--- src/rtl/rtc_counter.sv ---
// Real-time clock: divides clk down to a 1 Hz tick and keeps 24h hour:minute:second
// with load, alarm and day-rollover pulses plus a 12h display view.
module rtc_counter #(
  parameter int unsigned CLK_HZ   = 50000000,
  parameter int unsigned RST_HOUR = 0,
  parameter int unsigned RST_MIN  = 0
) (
  input  logic       clk,
  input  logic       rst_n,
  input  logic       run,
  input  logic       load,
  input  logic [5:0] load_hour,
  input  logic [5:0] load_min,
  input  logic [5:0] load_sec,
  input  logic [5:0] alarm_hour,
  input  logic [5:0] alarm_min,
  input  logic       alarm_en,
  output logic [5:0] hour,
  output logic [5:0] minute,
  output logic [5:0] second,
  output logic [3:0] hour12,
  output logic       pm,
  output logic       sec_tick,
  output logic       day_tick,
  output logic       alarm_hit,
  output logic       load_err
);

  localparam int unsigned TW = 6;
  localparam int unsigned PW = (CLK_HZ > 1) ? $clog2(CLK_HZ) : 1;
  localparam logic [PW-1:0] PRESC_MAX = PW'(CLK_HZ - 1);
  // Out-of-range reset parameters fall back to zero so the time is always legal
  localparam logic [TW-1:0] RST_H = TW'((RST_HOUR > 23) ? 0 : RST_HOUR);
  localparam logic [TW-1:0] RST_M = TW'((RST_MIN  > 59) ? 0 : RST_MIN);

  logic [PW-1:0] presc_q;

  logic          wrap_c;
  logic          load_ok_c;
  logic          sec_carry_c;
  logic          min_carry_c;
  logic          day_c;
  logic          alarm_match_c;
  logic [TW-1:0] sec_nxt_c;
  logic [TW-1:0] min_nxt_c;
  logic [TW-1:0] hour_nxt_c;

  assign wrap_c    = run && (presc_q == PRESC_MAX);
  assign load_ok_c = (load_hour <= TW'(23)) && (load_min <= TW'(59)) &&
                     (load_sec <= TW'(59));

  // Time after one second elapses; only committed on an unloaded wrap
  always_comb begin
    sec_carry_c = (second == TW'(59));
    min_carry_c = sec_carry_c && (minute == TW'(59));
    day_c       = min_carry_c && (hour == TW'(23));
    sec_nxt_c   = sec_carry_c ? '0 : second + TW'(1);
    min_nxt_c   = minute;
    hour_nxt_c  = hour;
    if (sec_carry_c) begin
      min_nxt_c = (minute == TW'(59)) ? '0 : minute + TW'(1);
    end
    if (min_carry_c) begin
      hour_nxt_c = (hour == TW'(23)) ? '0 : hour + TW'(1);
    end
  end

  // Alarm compares against the post-tick time, so loads can never trigger it
  assign alarm_match_c = alarm_en &&
                         (alarm_hour <= TW'(23)) && (alarm_min <= TW'(59)) &&
                         (hour_nxt_c == alarm_hour) && (min_nxt_c == alarm_min) &&
                         (sec_nxt_c == '0);

  always_ff @(posedge clk or negedge rst_n) begin
    if (!rst_n) begin
      presc_q   <= '0;
      second    <= '0;
      minute    <= RST_M;
      hour      <= RST_H;
      sec_tick  <= 1'b0;
      day_tick  <= 1'b0;
      alarm_hit <= 1'b0;
      load_err  <= 1'b0;
    end else begin
      sec_tick  <= 1'b0;
      day_tick  <= 1'b0;
      alarm_hit <= 1'b0;
      load_err  <= 1'b0;
      if (load) begin
        // Any load suppresses the tick; an invalid one also freezes the prescaler
        if (load_ok_c) begin
          hour    <= load_hour;
          minute  <= load_min;
          second  <= load_sec;
          presc_q <= '0;
        end else begin
          load_err <= 1'b1;
        end
      end else if (run) begin
        if (wrap_c) begin
          presc_q   <= '0;
          second    <= sec_nxt_c;
          minute    <= min_nxt_c;
          hour      <= hour_nxt_c;
          sec_tick  <= 1'b1;
          day_tick  <= day_c;
          alarm_hit <= alarm_match_c;
        end else begin
          presc_q <= presc_q + PW'(1);
        end
      end
    end
  end

  // 12h display view of the registered hour
  always_comb begin
    pm = (hour >= TW'(12));
    if (hour == '0) begin
      hour12 = 4'd12;
    end else if (hour <= TW'(12)) begin
      hour12 = hour[3:0];
    end else begin
      hour12 = 4'(hour - TW'(12));
    end
  end

endmodule

--- config.mk ---
export PLATFORM = asap7
export DESIGN_NAME = rtc_counter
export DESIGN_NICKNAME = d
export VERILOG_FILES = /design/src/rtl/rtc_counter.sv
export SDC_FILE = /design/constraint.sdc
export NUM_CORES = 1
export LEC_CHECK = 0
export ABC_CLOCK_PERIOD_IN_PS = 870
export BUFFER_PORTS_ARGS = -buffer_cell BUFx2_ASAP7_75t_R
export CELL_PAD_IN_SITES_DETAIL_PLACEMENT = 1
export CELL_PAD_IN_SITES_GLOBAL_PLACEMENT = 1
export CORE_MARGIN = 1
export CORE_UTILIZATION = 49
export CORNER = WC
export DETAILED_ROUTE_END_ITERATION = 7
export GPL_TIMING_DRIVEN = 0
export PLACE_DENSITY = 0.91
export SETUP_SLACK_MARGIN = 10.0
export SYNTH_ARGS = -nofsm -noshare
export SYNTH_HDL_FRONTEND = slang
export SYNTH_SLANG_ARGS = --single-unit
--- constraint.sdc ---
# times in ps, capacitances in fF
create_clock -name clk -period 870 [get_ports clk]
set_input_delay 87 -clock clk [delete_from_list [all_inputs] [get_ports clk]]
set_output_delay 87 -clock clk [all_outputs]
set_load 0.5 [all_outputs]
# --- Word-level counts from Yosys, hierarchy flattened ---
# Index checks and enable logic that the tools add are counted.
word_totals:
  regBits: 48
  in_bits: 35
  output_inout_bits: 27
  elab_cells: 77
classes:
  addsub: 5
  magnitude_cmp: 7
  n_eq_ne: 7
  muxes: 34
  n_reduce_logical: 16
ops:
  columns: ["operator", "count"]
  rows:
  - ["26-bit 2-to-1 mux", 4]
  - ["6-bit 2-to-1 mux", 17]
  - ["26-bit by 1-bit adder with 26-bit output (second input constant)", 1]
  - ["26-bit == test (second input constant)", 1]
  - ["6-bit by 1-bit adder with 6-bit output (second input constant)", 3]
  - ["6-bit less-or-equal comparator (second input constant)", 3]
  - ["6-bit == test", 2]
  - ["6-bit == test (second input constant)", 2]
  - ["6-bit by 5-bit less-or-equal comparator with 1-bit output (second input constant)", 2]
  - ["6-bit zero test", 2]
  - ["1-bit 2-to-1 mux", 11]
  - ["1-bit logical AND", 10]
  - ["4-bit 2-to-1 mux", 2]
  - ["6-bit by 5-bit == test with 1-bit output (second input constant)", 1]
  - ["6-bit by 4-bit >= comparator with 1-bit output (second input constant)", 1]
  - ["6-bit by 4-bit less-or-equal comparator with 1-bit output (second input constant)", 1]
  - ["2-bit nonzero test", 2]
  - ["4-bit subtractor (second input constant)", 1]
  - ["3-bit AND reduction", 1]
  - ["2-bit by 1-bit inequality test with 1-bit output (second input constant)", 1]
  - ["2-bit AND reduction", 1]

# --- Longest topological paths before layout ---
depth:
  ltp_word: 10
  ltp_mapped: 9
  ltp_nobuf: 6

# --- Least setup slack after synthesis ---
# OpenSTA, ideal clock, no wires.
synth_path:
  kind: "reg2reg"
  from: "register presc_q[0]"
  to: "register presc_q[15]"
  setup_time_ps: 33.8
  arrival_ps: 501.0
  required_ps: 836.2
  setup_slack_ps: 335.2
  stages_incl_launch_ff: 7
  path_buffers: 0
  synth_period_minus_slack_ps: 534.8
  path_cell_list: "DFFASRHQNx1 > OR5x1 > OR4x1 > AO21x1 > OR5x1 > XOR2x2 > AND2x2"
synth_via:
  elab_chain_len: 5
  word_cells_on_any_way: 6
  classes_between: "add/sub: 1; eq/ne: 1; mux: 3; reduce/logical: 1"
synth_lines:
  columns: ["element", "line", "text"]
  rows:
  - ["from (decl)", "36", "logic [PW-1:0] presc_q;"]
  - ["from (signal assigned)", "109", "presc_q <= presc_q + PW'(1);"]
  - ["branches (longest 2 deep; another with 26-bit by 1-bit adder with 26-bit output)", null, null]
  - ["26-bit 2-to-1 mux (*)", "100", "if (wrap_c) begin"]
  - ["26-bit 2-to-1 mux (*)", "99", "end else if (run) begin"]
  - ["26-bit 2-to-1 mux (*)", "89", "if (load) begin"]
# Mark *: on every way between the ends. The select of a mux whose other input is x is not followed.
# A chain may end at the register's enable or synchronous reset.

# --- Final worst setup path ---
# Ends and elaborated chain as after synthesis.

==> metrics.md <==
| Metric | Value |
|---|---|
| Die W | ~13 um |
| Cell at the slowest stage of the critical path | DFFASRHQNx1 |
| Share of layout cells above drive strength 1 | between 30% and 40% |
| Reg2Reg Depth | 6 |
| RSZ-0062 raised after global routing | no |
| Final hold vios | 0 |
| Synth unique cells | 39 |
| Largest net degree at the start of global routing | 20 |
| Setup Buffers After CTS | 0 |
| Synth Warn # | 1 |
| Post-synthesis simple-gate area fraction | 30.4% |
| Fmax achieved | around 1700 MHz |
| Synthesized area | approximately 55 um^2 |
| Final Max Tran Viols | 0 |
| Most frequent CP cell | OR5x1 |
| I/O pin cnt | slightly above 60 |
| Worst hold margin | between 10 and 15 ps |
| Max transition margin | 62.4% |
| Vias in the first global route | about 4.4k |
| Number of vias per cell | 7.56 |
| Total GRT Usage | between 10 and 15% |
| Post-route clock skew | about 11 ps |
| Post-Route WL | 1420 um |
| CP Max Fanout | 7 |
| XOR/XNOR Fraction of Synth Area | under 10% |
| Worst-Margin Slew | roughly 120 ps |
| Core Box Area | roughly 110 um^2 |
| Syn avg cell area | 0.128 um^2 |
| Starting density of the core | about 50% |
| Worst skew pair latency | between 90 and 100 ps |
| Hold crit path type | in -> reg |
| H-tree Lvls | 2 |
| DRC Markers | 0 |
| Diodes inserted | 0 |
| Worst path cell trace | OR5x1 > OR4x1 > AO21x1 > OR5x1 > XOR2x2 > AND2x2 |
| Worst Setup End Kind | flop |
| Number of CTS-inserted buffers | 5 |
| CP peak stage delay | 143 ps |
| DRT iter0 DRCs | about 170 |
| CTS max path bufs | 2 |
| PortBufs | 60 |
| Min Clock Period, post-route | just under 600 ps |
| Synth Register Bits | 48 |
| Clk sinks | 48 |
| Max Cap Viol | 0 |
| 1st-pass router iterations | 4 |
| Area growth, synth to finish | 18.8% |
| Antenna Nets Post-Route | 0 |
| Die Span Y | 12.5 um |
| Die area | ~160 um^2 |
| Outcome | finished, final reports clean |
| Most common cell after layout, fill and taps aside | BUFx2 |
| RePlAce Congestion | about 0.57 |
| Vias post-DR | approximately 4.7k |
| Post-synthesis sequential area ratio | around 33% |
| Adder-Cell Fraction of Synth Area | 0% |
| PostCTS Resize Cnt | 0 |
| Reg clk slew, reported paths | approximately 76 ps |
| Commonest cells after routing, fill and taps aside | BUFx2, INVx1, DFFASRHQNx1, TIEHIx1, OR4x1 |
| CTS tree | done |
| CP arrival | around 650 ps |
| Clk root buf | BUFx2 |
| CP Class | reg -> reg |
| Final TNS setup | 0 ps |
| Wire length per cell | 2.28 um |
| Complex-gate fraction of the synthesized area | between 10% and 20% |
| Number of cells on the worst hold path | 3 |
| Reg-to-reg setup timing slack | ~290 ps |
| VDD IR max | between 600 and 700 uV |
| First-pass GRT wire length | between 2000 and 2500 um |
| Worst path required time | between 900 and 1000 ps |
| PD cells | 1860 mW/mm^2 |
| Post-layout nets | 581 |
| Final period util | approximately two thirds |
| Final setup vio count | 0 |
| P_leak | around 650 nW |
| Global route total overflow | 0 |
| Kind of start point of the critical path | flop |
| Num rows | 38 |
| Post-DP HPWL | ~1100 um |
| Post-Synthesis Cells | 427 |
| Main combinational cell family by area after synthesis | simple AND/OR/NAND/NOR gates |
-- cell usage after synthesis, drive strengths merged --
| cell | count | area [um^2] |
|---|---|---|
| XOR2 | 8 | 1.28 |
| OR5 | 9 | 1.05 |
| INV | 58 | 2.54 |
| AND4 | 14 | 1.43 |
| OR2 | 7 | 0.612 |
| AOI22 | 5 | 0.729 |
| AO32 | 8 | 0.933 |
| OA21 | 11 | 1.12 |
| BUF | 30 | 2.41 |
| AO21 | 27 | 2.36 |
| DFFASRHQN | 48 | 18.2 |
| AO221 | 2 | 0.306 |
| NOR3 | 1 | 0.160 |
| OA31 | 1 | 0.219 |
| AO211 | 1 | 0.233 |
| NOR2 | 14 | 1.22 |
| XNOR2 | 17 | 2.76 |
| OR4 | 28 | 2.86 |
| OAI21 | 13 | 1.52 |
| OAI22 | 3 | 0.437 |
| TIEHI | 1 | 0.0437 |
| OA211 | 10 | 1.17 |
| NAND2 | 18 | 1.63 |
| AO22 | 4 | 0.539 |
| OR3 | 27 | 2.36 |
| AOI21 | 7 | 0.816 |
| AND2 | 22 | 1.92 |
| AOI221 | 1 | 0.204 |
| AND3 | 20 | 1.75 |
| NAND3 | 2 | 0.321 |
| OA22 | 1 | 0.146 |
| AND5 | 9 | 1.22 |
-- registers in the layout, indices dropped and copies added (netlist names) --
register and cells:
alarm_hit 1, second 6, day_tick 1, sec_tick 1, load_err 1, minute 6
hour 6, presc_q 26
-- cells by family (layout without fill, tap and decap cells) --
family | after synthesis | after routing
AND/OR/NAND/NOR | 171 | 171
AO/OA/AOI/OAI | 94 | 94
buffers and inverters | 88 | 161
flip-flops | 48 | 48
XOR/XNOR | 25 | 25
other | 1 | 48
-- where the power goes --
group,internal (W),switching (W)
registers,0.0000403,0.00000511
logic,0.0000241,0.0000253
clock network,0.00000635,0.0000185
-- critical path, delay by kind of cell, from the launching register on --
| family | cells | cell delay [ps] |
|---|---|---|
| xor gates and xnor gates | 1 | 55 |
| DFF | 1 | 143 |
| AOI/OAI and AO/OA | 1 | 64 |
| and+or+nand+nor | 4 | 292 |
-- final timing paths --
path,to,startpoint
hold reg to reg,presc_q[19],presc_q[19]
setup reg to reg,presc_q[15],presc_q[0]
max in group asynchronous,hour[3],rst_n
hold / removal,minute[0],load_min[0]
setup / recovery,presc_q[15],presc_q[0]
min in group asynchronous,presc_q[22],rst_n
-- timing repair --
item                                    in CTS  in global routing
endpoints found under the setup margin       0                  0
hold endpoints to repair                     2                  0
hold buffers                                 2                  0
-- per-stage QoR --
stage | setup slack, ps | cell area, um^2 | util (%) | total power (W) | cells
finish | 291 | 64.8 | 60.3 | 0.000120 | 623
global placement | 311 | 63.1 | 58.7 | 0.0000942 | 610
CTS | 293 | 64.8 | 60.3 | 0.000120 | 623
global route | 278 | 64.8 | 60.3 | 0.000125 | 623
detailed placement | 306 | 63.8 | 59.3 | 0.0000960 | 613
floorplan | 335 | 56.6 | - | 0.0000817 | 474
-- final cells by class --
cell class,count,area (um^2)
Multi-Input combinational cell,290,31.3
Timing Repair Buffer,65,5.16
Tap cell,76,2.22
Clock inverter,3,0.467
Clock buffer,5,0.365
Tie cell,48,2.10
Inverter,58,2.54
Buffer,30,2.41
Fill cell,861,42.7
Sequential cell,48,18.2
-- routing by layer --
| metal | up-vias | track usage, % | routed length, um |
|---|---|---|---|
| M7 | - | 0 | 0 |
| M6 | 0 | 0 | 0 |
| M5 | 0 | 2.40 | 35 |
| M4 | 35 | 2.38 | 174 |
| M3 | 355 | 21.4 | 693 |
| M2 | 2613 | 26.1 | 514 |
| M1 | 1706 | - | - |
Power figures use the tool's default switching activity.
